$ cat src/rtl/seg_pkg.sv
// -----------------------------------------------------------------------------
// seg_pkg
// Shared definitions for the seven-segment scan controller:
//   - active-low segment patterns for hex digits 0-F (bit 0 = a ... bit 6 = g)
//   - "everything off" constants for segments and anodes
//   - scan FSM state encoding
//   - display image record and its reset value
//   - leading-zero suppression helper
// -----------------------------------------------------------------------------
package seg_pkg;

    // Active-low patterns, written as {g,f,e,d,c,b,a}.
    localparam logic [6:0] SEG_0 = 7'h40;
    localparam logic [6:0] SEG_1 = 7'h79;
    localparam logic [6:0] SEG_2 = 7'h24;
    localparam logic [6:0] SEG_3 = 7'h30;
    localparam logic [6:0] SEG_4 = 7'h19;
    localparam logic [6:0] SEG_5 = 7'h12;
    localparam logic [6:0] SEG_6 = 7'h02;
    localparam logic [6:0] SEG_7 = 7'h78;
    localparam logic [6:0] SEG_8 = 7'h00;
    localparam logic [6:0] SEG_9 = 7'h10;
    localparam logic [6:0] SEG_A = 7'h08;
    localparam logic [6:0] SEG_B = 7'h03;
    localparam logic [6:0] SEG_C = 7'h46;
    localparam logic [6:0] SEG_D = 7'h21;
    localparam logic [6:0] SEG_E = 7'h06;
    localparam logic [6:0] SEG_F = 7'h0E;

    localparam logic [6:0] SEG_OFF = 7'h7F;
    localparam logic [3:0] AN_OFF  = 4'hF;

    typedef enum logic {
        BLANK = 1'b0,   // dead time, all anodes off
        SHOW  = 1'b1    // current digit driven
    } scan_state_t;

    // One complete display image; nibble i of digits belongs to digit i.
    typedef struct packed {
        logic [15:0] digits;
        logic [3:0]  dp;
        logic [3:0]  blank;
        logic [3:0]  blink;
    } image_t;

    // Display stays dark until the first image is committed.
    localparam image_t IMAGE_RESET = '{digits: 16'h0000, dp: 4'h0, blank: 4'hF, blink: 4'h0};

    // True when digit idx would be a leading zero: idx > 0 and every nibble
    // from idx up to the leftmost digit is zero. Digit 0 always shows.
    function automatic logic lz_dark(input logic [15:0] digits, input logic [1:0] idx);
        logic all_zero;
        all_zero = 1'b1;
        for (int i = 0; i < 4; i++) begin
            if (i >= int'(idx) && digits[4*i +: 4] != 4'h0) begin
                all_zero = 1'b0;
            end
        end
        return (idx != 2'd0) && all_zero;
    endfunction

endpackage

$ cat src/rtl/seg_hex_decode.sv
// -----------------------------------------------------------------------------
// seg_hex_decode
// Purely combinational hex nibble to active-low seven-segment decoder.
// Ports:
//   nibble  in  4  hex value 0-F
//   seg     out 7  active-low segments, seg[0]=a ... seg[6]=g
// -----------------------------------------------------------------------------
module seg_hex_decode
    import seg_pkg::*;
(
    input  logic [3:0] nibble,
    output logic [6:0] seg
);

    always_comb begin
        unique case (nibble)
            4'h0:    seg = SEG_0;
            4'h1:    seg = SEG_1;
            4'h2:    seg = SEG_2;
            4'h3:    seg = SEG_3;
            4'h4:    seg = SEG_4;
            4'h5:    seg = SEG_5;
            4'h6:    seg = SEG_6;
            4'h7:    seg = SEG_7;
            4'h8:    seg = SEG_8;
            4'h9:    seg = SEG_9;
            4'hA:    seg = SEG_A;
            4'hB:    seg = SEG_B;
            4'hC:    seg = SEG_C;
            4'hD:    seg = SEG_D;
            4'hE:    seg = SEG_E;
            default: seg = SEG_F;
        endcase
    end

endmodule

$ cat src/rtl/seg_scan_ctrl.sv
// -----------------------------------------------------------------------------
// seg_scan_ctrl
// Time-multiplexed scan controller for a 4-digit common-anode seven-segment
// display. Images arrive over a valid/ready handshake into a pending buffer
// and are committed to the active buffer only at frame boundaries. Each digit
// slot starts with a blanking interval (all anodes off) to suppress ghosting.
// Ports:
//   clk         in  1   system clock
//   rst_n       in  1   asynchronous active-low reset
//   din_valid   in  1   requester presents a new image
//   din_ready   out 1   pending buffer free, image can be accepted
//   din_digits  in  16  nibble i drives digit i (digit 0 rightmost)
//   din_dp      in  4   decimal-point enable per digit
//   din_blank   in  4   force digit dark
//   din_blink   in  4   digit blinks
//   lz_en       in  1   leading-zero suppression, sampled live
//   seg         out 7   active-low segments, seg[0]=a ... seg[6]=g
//   dp          out 1   active-low decimal point
//   an          out 4   active-low anodes
//   frame_done  out 1   pulse on the last SHOW cycle of digit 3
// -----------------------------------------------------------------------------
module seg_scan_ctrl
    import seg_pkg::*;
#(
    parameter int DIGIT_CYCLES = 100000,
    parameter int BLANK_CYCLES = 1000,
    parameter int BLINK_FRAMES = 125
) (
    input  logic        clk,
    input  logic        rst_n,
    input  logic        din_valid,
    output logic        din_ready,
    input  logic [15:0] din_digits,
    input  logic [3:0]  din_dp,
    input  logic [3:0]  din_blank,
    input  logic [3:0]  din_blink,
    input  logic        lz_en,
    output logic [6:0]  seg,
    output logic        dp,
    output logic [3:0]  an,
    output logic        frame_done
);

    localparam int CNT_W = $clog2(DIGIT_CYCLES);
    localparam int FC_W  = $clog2(BLINK_FRAMES + 1);

    localparam logic [CNT_W-1:0] CNT_LAST   = CNT_W'(DIGIT_CYCLES - 1);
    localparam logic [CNT_W-1:0] BLANK_LAST = CNT_W'(BLANK_CYCLES - 1);
    localparam logic [FC_W-1:0]  FC_LAST    = FC_W'(BLINK_FRAMES - 1);

    scan_state_t      state_q, state_d;
    logic [CNT_W-1:0] cnt_q, cnt_d;      // cycle within the digit slot
    logic [1:0]       idx_q, idx_d;      // digit currently scanned
    logic [FC_W-1:0]  fc_q, fc_d;        // frames in the current blink half-period
    logic             phase_q, phase_d;  // 1 = blinking digits are dark
    image_t           act_q, act_d;
    image_t           pend_q, pend_d;
    logic             pend_full_q, pend_full_d;

    logic             last_show;
    logic             frame_end;
    logic             xfer;
    logic             din_ready_d;
    logic             frame_done_d;

    logic [3:0]       nibble_d;
    logic [6:0]       seg_dec;
    logic             dark;
    logic [3:0]       an_d;
    logic [6:0]       seg_d;
    logic             dp_d;

    // Next-state, buffering and handshake. Everything here is the value the
    // registers will hold after this edge; outputs below are derived from
    // these so that the registered outputs line up with the registered state.
    always_comb begin
        // NOTE: every signal gets a default before any branch so no path leaves
        // it unassigned; otherwise synthesis infers a latch to hold the old value.
        state_d     = state_q;
        cnt_d       = cnt_q + 1'b1;
        idx_d       = idx_q;
        fc_d        = fc_q;
        phase_d     = phase_q;
        act_d       = act_q;
        pend_d      = pend_q;
        pend_full_d = pend_full_q;

        last_show = (state_q == SHOW) && (cnt_q == CNT_LAST);
        frame_end = last_show && (idx_q == 2'd3);
        xfer      = din_valid && din_ready;

        unique case (state_q)
            BLANK: begin
                if (cnt_q == BLANK_LAST) begin
                    state_d = SHOW;
                end
            end
            SHOW: begin
                if (last_show) begin
                    state_d = BLANK;
                    cnt_d   = '0;
                    idx_d   = idx_q + 2'd1;
                end
            end
            default: state_d = BLANK;
        endcase

        if (frame_end) begin
            if (fc_q == FC_LAST) begin
                fc_d    = '0;
                phase_d = ~phase_q;
            end else begin
                fc_d = fc_q + 1'b1;
            end
            if (pend_full_q) begin
                act_d       = pend_q;
                pend_full_d = 1'b0;
            end
        end

        // A transfer needs an empty pending buffer, so it never collides with
        // a commit; one landing on frame_done waits for the next boundary.
        if (xfer) begin
            pend_d      = '{digits: din_digits, dp: din_dp, blank: din_blank, blink: din_blink};
            pend_full_d = 1'b1;
        end

        din_ready_d  = ~pend_full_d;
        frame_done_d = (state_d == SHOW) && (idx_d == 2'd3) && (cnt_d == CNT_LAST);
    end

    assign nibble_d = act_d.digits[{idx_d, 2'b00} +: 4];

    seg_hex_decode u_hex_decode (
        .nibble (nibble_d),
        .seg    (seg_dec)
    );

    // A dark digit keeps its slot timing; only the anode and segments stay off.
    always_comb begin
        dark  = act_d.blank[idx_d]
              | (act_d.blink[idx_d] & phase_d)
              | (lz_en & lz_dark(act_d.digits, idx_d));
        an_d  = AN_OFF;
        seg_d = SEG_OFF;
        dp_d  = 1'b1;
        if (state_d == SHOW && !dark) begin
            an_d  = ~(4'b0001 << idx_d);
            seg_d = seg_dec;
            dp_d  = ~act_d.dp[idx_d];
        end
    end

    // NOTE: state registers use non-blocking assignments so every flop samples
    // pre-edge values, independent of statement order or other always blocks.
    always_ff @(posedge clk or negedge rst_n) begin
        if (!rst_n) begin
            state_q     <= BLANK;
            cnt_q       <= '0;
            idx_q       <= '0;
            fc_q        <= '0;
            phase_q     <= 1'b0;
            act_q       <= IMAGE_RESET;
            // NOTE: the image buffers are plain registers, so resetting them is
            // cheap; clearing pend_full is what discards a pending image.
            pend_q      <= IMAGE_RESET;
            pend_full_q <= 1'b0;
            din_ready   <= 1'b1;
            frame_done  <= 1'b0;
            an          <= AN_OFF;
            seg         <= SEG_OFF;
            dp          <= 1'b1;
        end else begin
            state_q     <= state_d;
            cnt_q       <= cnt_d;
            idx_q       <= idx_d;
            fc_q        <= fc_d;
            phase_q     <= phase_d;
            act_q       <= act_d;
            pend_q      <= pend_d;
            pend_full_q <= pend_full_d;
            din_ready   <= din_ready_d;
            frame_done  <= frame_done_d;
            an          <= an_d;
            seg         <= seg_d;
            dp          <= dp_d;
        end
    end

endmodule

$ cat config.mk
export PLATFORM = ihp-sg13g2
export DESIGN_NAME = seg_scan_ctrl
export DESIGN_NICKNAME = d
export VERILOG_FILES = /design/src/rtl/seg_pkg.sv /design/src/rtl/seg_hex_decode.sv /design/src/rtl/seg_scan_ctrl.sv
export SDC_FILE = /design/constraint.sdc
export NUM_CORES = 1
export LEC_CHECK = 0
export BUFFER_PORTS_ARGS = -buffer_cell sg13g2_buf_2
export CELL_PAD_IN_SITES_DETAIL_PLACEMENT = 0
export CELL_PAD_IN_SITES_GLOBAL_PLACEMENT = 1
export CORE_MARGIN = 20
export CORE_UTILIZATION = 53
export DETAILED_ROUTE_END_ITERATION = 8
export PLACE_DENSITY = 0.88
export SETUP_SLACK_MARGIN = 0.5
export SKIP_CTS_REPAIR_TIMING = 1
export SYNTH_ARGS = -nofsm -noshare
export SYNTH_HDL_FRONTEND = slang
export SYNTH_SLANG_ARGS = --single-unit
$ cat constraint.sdc
create_clock -name clk -period 4.5 [get_ports clk]
set_clock_uncertainty 0.2 [all_clocks]
set_input_delay 0.45 -clock clk [delete_from_list [all_inputs] [get_ports clk]]
set_output_delay 0.45 -clock clk [all_outputs]
set_load 0.02 [all_outputs]
## After elaboration in Yosys (flattened, before gate mapping)

Memories as Yosys holds them, arrays and structs flattened.
Index checks and enable logic that the tools add are counted.

| storage, ports and cells | value |
|---|---|
| memories | 1 |
| output and inout port bits | 14 |
| bits of input ports | 32 |
| latch bits | 0 |
| word-level logic and storage cells | 87 |
| bits in writable memories | 0 |
| ROM bits | 112 |
| bits in registers | 99 |

Memories:

| memory | words | bits a word | read ports | clocked after memory_dff | write ports | RTL line | text |
|---|---|---|---|---|---|---|---|
| (name not given) | 16 | 7 | 1 | 0 | 0 | seg_hex_decode.sv:16 | `unique case (nibble)` |

| cells by class | value |
|---|---|
| bitwise gates (word level) | 9 |
| mux-type cells | 27 |
| reductions and logical operators | 16 |
| $mul | 0 |
| $add $sub $neg | 3 |
| order comparisons | 4 |
| shift operators | 2 |
| eq/ne operators | 6 |
| div/mod/pow operators | 0 |

Operators by type and width:

| kind | number |
|---|---|
| 28-bit two-way mux | 2 |
| 17-bit equality test, second input constant | 2 |
| 17-bit two-way mux | 2 |
| 17-bit by 1-bit adder with 17-bit output, second input constant | 1 |
| 17-bit by 10-bit equality test with 1-bit output, second input constant | 1 |
| 4-bit nonzero test | 4 |
| 16-bit by 5-bit variable part select with 4-bit output | 1 |
| 1-bit two-way mux | 14 |
| 7-bit two-way mux | 2 |
| 1-bit logical AND | 10 |
| 7-bit by 1-bit adder with 7-bit output, second input constant | 1 |
| 7-bit equality test, second input constant | 1 |
| 1-bit binary-select mux with 2-bit select | 3 |
| 2-bit equality test, second input constant | 2 |
| 1-bit by 2-bit >= comparator with 1-bit output, first input constant | 2 |
| 2-bit two-way mux | 2 |
| 4-bit two-way mux | 1 |
| 1-bit inverter | 4 |
| 4-bit inverter | 1 |
| 1-bit by 2-bit << shifter with 4-bit output, first input constant | 1 |
| 2-bit by 3-bit less-than comparator with 1-bit output, second input constant | 1 |
| 2-bit by 1-bit adder with 2-bit output, second input constant | 1 |
| 1-bit bitwise AND | 2 |
| 2-bit >= comparator, first input constant | 1 |
| other kinds (4) | 5 |

## Logic depth before layout (Yosys ltp)

Gate-level depths: netlist of the first run.

| logic depth | value |
|---|---|
| depth after elaboration | 16 |
| mapped depth | 14 |
| depth with buffers taken out | 10 |

## By module

A second synthesis of the first run with hierarchy kept.

| unflattened totals | value |
|---|---|
| cell total of the unflattened synthesis | 437 |
| area, all modules | 8,710.4 sq um |

Modules (own cells, without submodules):

| module | area each (sq um) | cells an instance | times used | sequential area each (sq um) |
|---|---|---|---|---|
| seg_scan_ctrl | 8,351.3 | 402 | 1 | 4,849.9 |
| seg_hex_decode | 359.1 | 35 | 1 | 0.0 |

## Least setup slack after synthesis of the first run

No wires, ideal clock.

| timing | value |
|---|---|
| path kind | reg-to-reg |
| from | reg cnt_q[9] |
| to | reg seg[0] |
| period minus slack after synthesis | 2,103 ps |
| library setup time | 138 ps |
| buffers on the path | 2 |
| setup slack | 2,397 ps |
| cell stages (with the launch flop) | 12 |
| data arrival time | 1,764 ps |
| required time | 4,162 ps |
| cells stage by stage | dfrbpq_1 -> buf_2 -> nand2b_1 -> or4_1 -> nor4_1 -> mux2_1 -> a22oi_1 -> and2_1 -> buf_1 -> xnor2_1 -> mux2_1 -> a221oi_1 |

| between the ends | value |
|---|---|
| cells in the longest elaborated chain, start to end | 16 |
| elaborated cells between the ends (all ways) | 40 |
| those cells by class | order compare: 3; eq/ne: 2; shift: 1; mux: 16; bitwise: 4; reduce/logical: 13; memory: 1 |

RTL lines:

| item | RTL line | text |
|---|---|---|
| start, declared | seg_scan_ctrl.sv:52 | `logic [CNT_W-1:0] cnt_q, cnt_d;` |
| start signal, assigned | seg_scan_ctrl.sv:175 | `cnt_q <= cnt_d;` |
| 17-bit equality test | seg_scan_ctrl.sv:88 | `last_show = (state_q == SHOW) && (cnt_q == CNT_LAST);` |
| 1-bit logical AND | seg_scan_ctrl.sv:88 |  |
| 2-bit two-way mux / 1-bit logical AND (equally long branches) | seg_scan_ctrl.sv:99, seg_scan_ctrl.sv:89 |  |
| 2-bit two-way mux / 28-bit two-way mux (equally long branches) | seg_scan_ctrl.sv:92, seg_scan_ctrl.sv:108 |  |
| 1-bit by 2-bit >= comparator with 1-bit output / 4-bit nonzero test (equally long branches) | seg_pkg.sv:55 | `if (i >= int'(idx) && digits[4*i +: 4] != 4'h0) begin` |
| 1-bit logical AND | seg_pkg.sv:55 |  |
| 1-bit two-way mux (4 in a row) | seg_pkg.sv:55 |  |
| 1-bit logical AND | seg_pkg.sv:59 | `return (idx != 2'd0) && all_zero;` |
| 1-bit bitwise AND | seg_scan_ctrl.sv:143 | `\| (lz_en & lz_dark(act_d.digits, idx_d));` |
| 1-bit bitwise OR | seg_scan_ctrl.sv:143 |  |
| 1-bit zero test | seg_scan_ctrl.sv:147 | `if (state_d == SHOW && !dark) begin` |
| 1-bit logical AND | seg_scan_ctrl.sv:147 |  |
| 7-bit two-way mux * | seg_scan_ctrl.sv:147 |  |
| end signal, assigned | seg_scan_ctrl.sv:185 | `seg <= seg_d;` |
| end, declared | seg_scan_ctrl.sv:38 | `output logic [6:0] seg,` |

Mark *: on every way between the ends. The rest lies on a longest branch, timed or not. The select of a mux whose other input is x is not followed.
A chain may end at the register's enable or synchronous reset.

==> results of run 1 <==
-- cell usage in the layout, fill, tap and decap left out, types with 2 or more instances in the layout --
master	netlist	routed
a21o_1	5	5
a21oi_1	17	17
a221oi_1	5	5
a22oi_1	7	7
and2_1	7	7
and3_1	7	7
and4_1	4	4
buf_1	18	36
buf_2	6	45
buf_8	1	16
dfrbpq_1	99	99
inv_1	25	38
mux2_1	65	65
mux4_1	2	2
nand2_1	18	18
nand2_2	3	3
nand2b_1	16	16
nand3_1	12	12
nand3b_1	3	3
nand4_1	7	7
nor2_1	36	36
nor2b_1	3	3
nor3_1	15	15
nor4_1	7	7
o21ai_1	17	17
or2_1	5	5
or4_1	2	2
xnor2_1	15	15
xor2_1	8	8
-- critical path: stages, from the launching register on --
cell,delay [ns]
dfrbpq_1,0.24
nand3_1,0.17
nor4_2,0.27
nand4_1,0.44
buf_1,0.26
buf_1,0.20
mux2_1,0.18
o21ai_1,0.17
nand2_2,0.11
buf_1,0.16
and2_1,0.12
a22oi_1,0.08
and4_1,0.17
-- synthesized netlist by cell type (6+ instances only) --
cell type  count  area, sq um
dfrbpq_1      99         4850
and3_1         7         88.9
xnor2_1       15          218
nor4_1         7         76.2
nand2_1       18          131
xor2_1         8          116
nand4_1        7         76.2
nor3_1        15          136
buf_1         18          131
and2_1         7         63.5
nand3_1       12          109
nor2_1        36          261
nand2b_1      16          145
a21oi_1       17          154
o21ai_1       17          154
a22oi_1        7         75.9
inv_1         25          136
buf_2          6         54.4
mux2_1        65         1180
-- power by group through the flow --
stage	clock network (uW)	registers, uW	logic [uW]
CTS	503	1350	88.8
detailed placement	0	1360	88.4
finish	494	1350	87.6
global route	535	1360	98.2
global placement	0	1360	85.1
floorplan	0	1340	58.6
-- worst paths after layout --
check / startpoint / endpoint / depth (start not counted)
max: cnt_q[0]$_DFF_PN0_ / seg[3]$_DFF_PN1_ / 12
min: din_blank[3] / pend_q[7]$_DFFE_PN1P_ / 2
max reg2reg: cnt_q[0]$_DFF_PN0_ / seg[3]$_DFF_PN1_ / 12
min reg2reg: cnt_q[4]$_DFF_PN0_ / cnt_q[4]$_DFF_PN0_ / 1
max in group asynchronous: rst_n / cnt_q[16]$_DFF_PN0_ / 4
min in group asynchronous: rst_n / act_q[21]$_DFF_PN0_ / 2
-- final cells by class --
class / count / area, sq um / area share (%)
multi-input cells: 289 / 3470 / 36.2
clock inverters: 13 / 70.8 / 0.737
inverters: 26 / 143 / 1.49
clock buffers: 17 / 392 / 4.08
repair buffers: 81 / 670 / 6.98
flip-flops and latches: 99 / 4850 / 50.5
-- per-stage QoR --
stage,hold WS [ns],setup WS (ns)
floorplan,0.0620,2.40
global placement,0.0870,1.87
detailed placement,0.0888,1.68
CTS,0.0254,1.62
global route,0.00824,1.42
finish,0.0397,1.62
-- logic make-up after synthesis --
family / Yosys count
muxes: 67
and+or+nand+nor: 148
buffers and inverters: 53
AOI/OAI and AO/OA: 51
xor gates and xnor gates: 23
DFF: 99
-- flip-flops by register name (all words and copies together) (netlist names), 2 cells and up --
register	cells
idx_q	2
fc_q	7
an	4
cnt_q	17
act_q	28
seg	7
pend_q	28
-- per-layer routing --
layer	wire (um)	vias to the layer above	track usage, %
Metal1	-	1763	-
Metal2	6960	1491	15.8
Metal3	6200	32	11.1
Metal4	181	0	0
Metal5	0	-	0
==> summary.txt, run 1 <==
Status
  – Status: finished with violations
  – Failing checks: max-fanout violations

Power
  – Part of the power in registers: approximately 70%
  – Combinational Power Share: 4.5%
  – Clk pwr share: 25.6%
  – Pint: 1640 uW
  – Leakage Power: roughly 0.45 uW
  – Switching share of power: 14.9%
  – Overall power: 1930 uW
  – Pwr dens: 201 mW/mm^2
  – NetSw: 287 uW
  – Peak supply drop: 1.76 mV

Timing
  – Crit share post-route: 64.1%
  – Final Hold Viols: 0
  – Setup tns final: 0 ns
  – Slew at the pin closest to its max-slew limit: 0.567 ns
  – FMAX: 0.347 GHz
  – Rel. slew slack: 77.4%
  – Unrepaired setup endpoints after global routing: false
  – Slew Viols, Final: 0
  – Setup-failing EPs final: 0
  – Period minus WS final: 2.88 ns
  – Max-fanout violation count: 1

Drt
  – Antenna viol nets, final: 0
  – Avg WL per Cell: 25.4 um
  – Vias/cell: 6.26
  – Final wirelength: roughly 13000 um
  – DRC: 0
  – Drt pass-1 iters: 4
  – DR vias: 3286
  – Initial drt markers: 173

Place
  – DP Wirelength: 10500 um
  – I/O Buffers: 45
  – RD Place Congestion: slightly above 0.5
  – DP Cell Count: approximately 500
  – Placed cell area: approximately 0.0091 sq mm

Logic synthesis
  – #FFs+latches synth: 99
  – Fraction of the mapped netlist area in simple logic gates: about 16%
  – Ys Warns: 1
  – Largest family of logic cells by synthesized area: simple AND/OR/NAND/NOR gates
  – Sequential fraction of the synthesis area: 55.7%
  – Most common flop cell mapped by yosys: dfrbpq_1
  – Post-synthesis instance area: 0.00870 sq mm
  – Complex-gate fraction of the synthesized area: 5.98%
  – Syn_nets: 473
  – Yosys cell types: 34
  – Post-synthesis mux area share: 14.4%
  – Synth Instances: 441
  – Average size of a mapped cell: 19.7 sq um
  – Xor/xnor share of the synthesized area: 3.84%

Clock network
  – CTS Buffer Depth: 2
  – H-tree depth: 4
  – Clock root buffer: buf_4
  – Clock slew at reported path FFs: 0.04 ns
  – CTS Buf Count: 17
  – Worst-skew pair later-pin latency: 0.34 ns
  – Sink Count: 99
  – TritonCTS clock tree: done

Floorplan
  – IO Pins: 46
  – Horiz. Die Dim: 168 um
  – Rows: 33
  – Tapcells: 0
  – Starting Density: 54.6%
  – Die Ht: 168 um
  – Core box area: 0.0159 sq mm
  – Die area: about 0.028 sq mm

GRT
  – Pin count of the biggest net entering global routing: 17
  – First-pass GRT wire length: approximately 22000 um
  – Aggregate global routing overflow: 0
  – Vias in the first global route: roughly 3500
  – Antenna violations before repair: 0
  – Total track usage: 6.59%

Worst setup path
  – CP Class: flop to flop
  – Critical path startpoint category: flop
  – Flop-to-flop setup slack: 1.62 ns
  – Crit-path max FO: 8
  – Crit path capture type: flop
  – CP required: 4.52 ns
  – Crit path DAT: 2.90 ns

Hold path
  – Hold crit path type: input port to flop

Cells and area
  – Fill cells: 803
  – Post-Layout Cell Count: 525
  – Final cell utilization of the core: 60.3%
  – Syn-to-layout area delta: 10.3%
  – Ant. Diodes: 0
  – Final instance area: 0.00960 sq mm
  – Final net count: 546
  – Layout cell share with drive strength beyond 1: 13.0%

Run
  – Max_cap viols: 0
Power figures use the tool's default switching activity.
==> run 2: changes to the inputs <==
- ABC_AREA: not set -> 1
- CORE_UTILIZATION: 53 -> 47
- PLACE_DENSITY: 0.88 -> 0.81
- clock period: 4.5 -> 2.8 ns (I/O delays scaled with it)
==> summary.txt, run 2 <==
Status
  – Status: finished with violations (unchanged)
  – Failing checks: max-fanout violations (unchanged)

Timing
  – Rel. slew slack: 90.3% (was 77.4%)
  – Max-fanout violation count: 1 (unchanged)
  – Slew at the pin closest to its max-slew limit: 0.244 ns (was 0.567 ns)
  – Crit share post-route: 75.8% (was 64.1%)
  – Final Hold Viols: 0 (unchanged)
  – Period minus WS final: 2.12 ns (was 2.88 ns)
  – Setup-failing EPs final: 0 (unchanged)
  – Unrepaired setup endpoints after global routing: false (unchanged)
  – Setup tns final: 0 ns (unchanged)
  – FMAX: 0.471 GHz (was 0.347 GHz)
  – Final Worst Setup Slack: 0.677 ns (was 1.62 ns)
  – Slew Viols, Final: 0 (unchanged)

Logic synthesis
  – Share of Yosys cell area claimed by the top area cell type: 56.7% (was 55.7%)
  – Ys Warns: 1 (unchanged)
  – Post-synthesis instance area: 0.00855 sq mm (was 0.00870 sq mm)
  – Syn_nets: 539 (was 473)
  – Sequential fraction of the synthesis area: 56.7% (was 55.7%)
  – Top cell type by total area after synthesis: dfrbpq_1 (unchanged)
  – Main area contributors after synthesis: dfrbpq_1 (57%), nand2_1 (8.2%), mux2_1 (4.5%) (was dfrbpq_1 (56%), mux2_1 (14%), nor2_1 (3.0%))
  – Cell with the most instances after synthesis: dfrbpq_1 (unchanged)
  – Synth cell count leaders: dfrbpq_1 (99), nand2_1 (97), nor2_1 (50), inv_1 (47) (was dfrbpq_1 (99), mux2_1 (65), nor2_1 (36), inv_1 (25))
  – Synth Instances: 507 (was 441)
  – Most common flop cell mapped by yosys: dfrbpq_1 (unchanged)
  – Average size of a mapped cell: 16.9 sq um (was 19.7 sq um)
  – Yosys cell types: 30 (was 34)
  – #FFs+latches synth: 99 (unchanged)

Worst setup path
  – Crit path DAT: 2.15 ns (was 2.90 ns)
  – Worst path cell trace: inv_4 > nor3_2 > nand3_1 > nor2_2 > nand3_1 > buf_4 > buf_2 > nand2_1 > nand2_1 > nor2_1 > nand2b_1 > nor2_1 > nand2_1 > nor2_2 > nor2_2 > nand2b_1 > nor2_1 (was nand3_1 > nor4_2 > nand4_1 > buf_1 > buf_1 > mux2_1 > o21ai_1 > nand2_2 > buf_1 > and2_1 > a22oi_1 > and4_1)
  – WP depth: 17 (was 12)
  – Crit path capture type: flop (unchanged)
  – Crit-path max FO: 8 (unchanged)
  – CP required: 2.82 ns (was 4.52 ns)
  – Crit path max-delay family: simple AND/OR/NAND/NOR gates (unchanged)
  – R2R depth: 17 (was 12)
  – CP bufs+invs: 3 (unchanged)
  – CP Class: flop to flop (unchanged)
  – Critical path startpoint category: flop (unchanged)
  – Slowest cell on the critical path: dfrbpq_2 (was nand4_1)
  – Max stage delay on crit path: 0.20 ns (was 0.44 ns)

Drt
  – Drt pass-1 iters: 4 (unchanged)
  – Avg WL per Cell: 22.3 um (was 25.4 um)
  – Vias/cell: 5.60 (was 6.26)
  – Final wirelength: 14500 um (was 13300 um)
  – DRC: 0 (unchanged)
  – Antenna viol nets, final: 0 (unchanged)
  – Initial drt markers: 124 (was 173)
  – DR vias: 3629 (was 3286)

Cells and area
  – Final cell utilization of the core: 58.8% (was 60.3%)
  – Area occupied by registers: 0.00486 sq mm (was 0.00485 sq mm)
  – Post-Layout Cell Count: 648 (was 525)
  – Syn-to-layout area delta: 18.7% (was 10.3%)
  – Most common cell after layout, fill and taps aside: nand2_1 (was dfrbpq_1)
  – Fill cells: 925 (was 803)
  – Ant. Diodes: 0 (unchanged)
  – Area of the multi-input gates: 0.00323 sq mm (was 0.00347 sq mm)
  – Top flop regs: act_q x28, pend_q x28, cnt_q x17 (unchanged)
  – Most frequent cells in the layout: nand2_1 (97), dfrbpq_1 (93), inv_1 (60) (was dfrbpq_1 (99), mux2_1 (65), buf_2 (45))
  – Final net count: 669 (was 546)
  – Layout cell share with drive strength beyond 1: 19.9% (was 13.0%)

GRT
  – Aggregate global routing overflow: 0 (unchanged)
  – Vias in the first global route: 3795 (was 3470)
  – Pin count of the biggest net entering global routing: 17 (unchanged)
  – First-pass GRT wire length: 23400 um (was 21700 um)
  – Antenna violations before repair: 0 (unchanged)
  – Total track usage: 6.56% (was 6.59%)

Floorplan
  – Horiz. Die Dim: 175 um (was 168 um)
  – Rows: 34 (was 33)
  – IO Pins: 46 (unchanged)
  – Tapcells: 0 (unchanged)
  – Die area: 0.0306 sq mm (was 0.0283 sq mm)
  – Core box area: 0.0173 sq mm (was 0.0159 sq mm)
  – Starting Density: 49.5% (was 54.6%)
  – Die Ht: 175 um (was 168 um)

Place
  – I/O Buffers: 45 (unchanged)
  – DP Wirelength: 11100 um (was 10500 um)
  – DP Cell Count: 573 (was 495)
  – RD Place Congestion: 0.518 (was 0.508)
  – Pre-CTS setup slack: 0.438 ns (was 1.68 ns)

Power
  – Peak supply drop: 4.09 mV (was 1.76 mV)
  – Pwr dens: 270 mW/mm^2 (was 201 mW/mm^2)
  – Leakage Power: 0.501 uW (was 0.450 uW)
  – Overall power: 2740 uW (was 1930 uW)

Run
  – Max_cap viols: 0 (unchanged)

Clock network
  – Worst-skew pair later-pin latency: 0.34 ns (about the same)
  – Clock root buffer: buf_4 (unchanged)
  – CTS Buffer Depth: 2 (unchanged)
  – TritonCTS clock tree: done (unchanged)
  – Clock slew at reported path FFs: 0.04 ns (about the same)
  – CTS Buf Count: 17 (unchanged)
  – H-tree depth: 4 (unchanged)
  – Sink Count: 99 (unchanged)

Hold path
  – Worst hold path depth: 4 (was 2)
  – Hold crit path type: input port to flop (unchanged)
==> run 2: worst paths after layout <==
kind,slack [ns],endpoint,startpoint
max,0.68,seg[5]$_DFF_PN1_,cnt_q[9]$_DFF_PN0_
max reg2reg,0.68,seg[5]$_DFF_PN1_,cnt_q[9]$_DFF_PN0_
max in group asynchronous,1.76,cnt_q[16]$_DFF_PN0_,rst_n
min reg2reg,0.10,pend_q[4]$_DFFE_PN1P_,pend_q[4]$_DFFE_PN1P_
min in group asynchronous,0.09,pend_full_q$_DFF_PN0_,rst_n
min,0.06,pend_q[15]$_DFFE_PN0P_,din_valid
==> run 2: cell families after synthesis <==
family                 after synthesis  synth area share [%]
AND/OR/NAND/NOR                    264                  26.2
flip-flops                          99                  56.7
XOR/XNOR                            12                  2.04
AO/OA/AOI/OAI                       44                  4.82
buffers and inverters               67                  5.73
multiplexers                        21                  4.46
==> run 2: worst register-to-register path, delay by kind of cell, from the launching register on <==
kind / cells / stage delay (ns)
buffers and inverters: 3 / 0.25
flip-flops: 1 / 0.20
AND/OR/NAND/NOR: 14 / 1.35
==> run 2: through the flow <==
stage | hold slack [ns] | cell area (sq um)
3_5_place_dp | 0.0860 | 9040
2_1_floorplan | 0.0676 | 8550
4_1_cts | -0.136 | 9500
6_report | 0.0581 | 10100
5_1_grt | 0.0463 | 10100
3_3_place_gp | 0.0835 | 9040
==> run 2: area by class of cell <==
class                   count  share of cell area, %
repair buffers            124                   12.6
inverters                  54                   3.20
flip-flops and latches     99                   47.9
clock buffers              17                   3.86
multi-input cells         341                   31.8
clock inverters            13                  0.697
==> run 2: per-layer routing <==
metal	wire (um)	vias to the layer above	track usage, %	share of wire, %
Metal3	6870	45	11.5	48
Metal2	7440	1614	15.1	51
Metal5	0	-	0	0
Metal4	154	0	0	1.1
Metal1	-	1970	-	-
==> run 2: where the power goes <==
part | internal [uW] | switching (uW) | total (uW)
clock network | 445 | 353 | 799
logic | 35.5 | 26.0 | 61.6
registers | 1880 | 0 | 1880
==> run 3: changes to the inputs <==
- CORE_UTILIZATION: 47 -> 43
- PLACE_DENSITY: 0.81 -> 0.78
- clock period: 2.8 -> 1.7 ns (I/O delays scaled with it)
==> summary.txt, run 3 (synthesized netlist as in run 2, its figures left out) <==
Status
  – Failing checks: max-fanout violations, negative setup slack (was max-fanout violations)
  – Status: finished with violations (unchanged)

Timing
  – Max-fanout violation count: 1 (unchanged)
  – Slew at the pin closest to its max-slew limit: 0.247 ns (was 0.244 ns)
  – Slew Viols, Final: 0 (unchanged)
  – Rel. slew slack: 90.2% (was 90.3%)
  – Setup-failing EPs final: 18 (was 0)
  – FMAX: 0.474 GHz (was 0.471 GHz)
  – Unrepaired setup endpoints after global routing: true (was false)
  – Period minus WS final: 2.11 ns (was 2.12 ns)
  – Crit share post-route: 124% (was 75.8%)
  – Final Hold Viols: 0 (unchanged)
  – Final Worst Setup Slack: -0.412 ns (was 0.677 ns)

Place
  – RD Place Congestion: 0.517 (was 0.518)
  – I/O Buffers: 45 (unchanged)
  – DP Wirelength: 12400 um (was 11100 um)
  – Placed cell area: 0.00991 sq mm (was 0.00904 sq mm)

Clock network
  – Clock slew at reported path FFs: 0.03 ns (was 0.04 ns)
  – H-tree depth: 4 (unchanged)
  – Clock root buffer: buf_8 (was buf_4)
  – CTS Buf Count: 17 (unchanged)
  – TritonCTS clock tree: done (unchanged)
  – Worst-skew pair later-pin latency: 0.32 ns (was 0.34 ns)
  – CTS Buffer Depth: 2 (unchanged)
  – Sink Count: 99 (unchanged)

Floorplan
  – Horiz. Die Dim: 181 um (was 175 um)
  – Starting Density: 44.7% (was 49.5%)
  – IO Pins: 46 (unchanged)
  – Die area: 0.0328 sq mm (was 0.0306 sq mm)
  – Die Ht: 181 um (was 175 um)
  – Tapcells: 0 (unchanged)
  – Core box area: 0.0191 sq mm (was 0.0173 sq mm)
  – Rows: 36 (was 34)

GRT
  – Aggregate global routing overflow: 0 (unchanged)
  – Antenna violations before repair: 0 (unchanged)
  – Pin count of the biggest net entering global routing: 17 (unchanged)
  – First-pass GRT wire length: 25700 um (was 23400 um)
  – Vias in the first global route: 4187 (was 3795)
  – Total track usage: 6.79% (was 6.56%)

Power
  – Peak supply drop: 6.47 mV (was 4.09 mV)
  – Leakage Power: 0.526 uW (was 0.501 uW)
  – Pwr dens: 437 mW/mm^2 (was 270 mW/mm^2)

Worst setup path
  – CP required: 1.69 ns (was 2.82 ns)
  – Critical path startpoint category: flop (unchanged)
  – Crit path capture type: flop (unchanged)
  – Flop-to-flop setup slack: -0.41 ns (was 0.68 ns)
  – Crit-path max FO: 6 (was 8)
  – Reg2reg end: act_q[21]$_DFF_PN0_ (was seg[5]$_DFF_PN1_)
  – CP Class: flop to flop (unchanged)
  – R2R depth: 19 (was 17)
  – Crit path DAT: 2.10 ns (was 2.15 ns)
  – Reg2reg start: cnt_q[15]$_DFF_PN0_ (was cnt_q[9]$_DFF_PN0_)

Cells and area
  – Most frequent cells in the layout: buf_1 (154), dfrbpq_1 (88), buf_2 (72) (was nand2_1 (97), dfrbpq_1 (93), inv_1 (60))
  – Area occupied by registers: 0.00487 sq mm (was 0.00486 sq mm)
  – Final instance area: 0.0123 sq mm (was 0.0101 sq mm)
  – Fill cells: 925 (unchanged)
  – Most common cell after layout, fill and taps aside: buf_1 (was nand2_1)
  – Final cell utilization of the core: 64.2% (was 58.8%)
  – Top flop regs: act_q x28, pend_q x28, cnt_q x17 (unchanged)
  – Area of the multi-input gates: 0.00358 sq mm (was 0.00323 sq mm)
  – Syn-to-layout area delta: 43.7% (was 18.7%)
  – Layout cell share with drive strength beyond 1: 31.7% (was 19.9%)
  – Ant. Diodes: 0 (unchanged)
  – Final net count: 816 (was 669)

Drt
  – Final wirelength: 17400 um (was 14500 um)
  – Avg WL per Cell: 21.9 um (was 22.3 um)
  – DRC: 0 (unchanged)
  – Antenna viol nets, final: 0 (unchanged)
  – Drt pass-1 iters: 6 (was 4)
  – Vias/cell: 5.37 (was 5.60)
  – Initial drt markers: 190 (was 124)
  – DR vias: 4278 (was 3629)

Run
  – Max_cap viols: 0 (unchanged)

Hold path
  – Hold crit path type: input port to asynchronous set/reset pin (was input port to flop)
-- run 3: cell count changes in the layout (fill, tap and decap cells not counted), sizes merged --
cell,delta
buf,+147
dlygate4sd3,+2
-- run 3: worst max-delay path: stages, from the launching register on --
cell and delay [ns]:
dfrbpq_2 0.19, inv_2 0.03, nor3_2 0.10, nand3_1 0.15
nor2_2 0.12, nand3_1 0.13, buf_4 0.13, buf_1 0.08
buf_2 0.09, nand2_2 0.04, nand2_2 0.07, buf_1 0.09
buf_1 0.07, buf_1 0.08, buf_1 0.08, buf_1 0.06
buf_1 0.06, buf_1 0.07, buf_1 0.07, buf_1 0.07
-- run 3: final cells by class --
class / count / area share (%)
clock buffers: 19 / 6.21
inverters: 54 / 2.78
clock inverters: 13 / 0.576
repair buffers: 271 / 21.7
multi-input cells: 341 / 29.1
flip-flops and latches: 99 / 39.6
-- run 3: metrics by stage --
stage               hold slack, ns  total power (uW)  TNS, ns  instances  setup WS, ns
finish                      0.0440              5370    -4.56        797        -0.412
global placement            0.0801              3200    -2.93        675        -0.248
detailed placement          0.0865              3200    -3.33        675        -0.290
global route                0.0166              5520    -8.04        797        -0.558
CTS                         -0.207              5360    -3.76        707        -0.332
floorplan                   0.0515              3140    -1.18        507        -0.152
-- run 3: report_power, final --
part           internal (uW)  switching (uW)
Sequential              3110               0
Clock                   1450             710
Combinational           63.1            44.5
Total                   4620             755
-- run 3: worst max path at each step --
| stage | depth (start not counted) | to | slack [ns] | startpoint |
|---|---|---|---|---|
| after floorplan | 15 | seg[1]$_DFF_PN1_ | -0.15 | cnt_q[8]$_DFF_PN0_ |
| after global placement | 17 | seg[0]$_DFF_PN1_ | -0.25 | cnt_q[9]$_DFF_PN0_ |
| after detailed placement | 17 | seg[1]$_DFF_PN1_ | -0.29 | cnt_q[9]$_DFF_PN0_ |
| after CTS | 17 | seg[1]$_DFF_PN1_ | -0.33 | cnt_q[9]$_DFF_PN0_ |
| after global routing | 19 | act_q[21]$_DFF_PN0_ | -0.56 | cnt_q[15]$_DFF_PN0_ |
| final | 19 | act_q[21]$_DFF_PN0_ | -0.41 | cnt_q[15]$_DFF_PN0_ |
-- run 3: per-layer routing --
metal   GRT usage [%]  vias to the layer above  wire (um)
Metal1              -                     2271          -
Metal2           16.4                     1906       9270
Metal3           11.2                      101       7490
Metal4         0.0957                        0        675
Metal5              0                        -          0
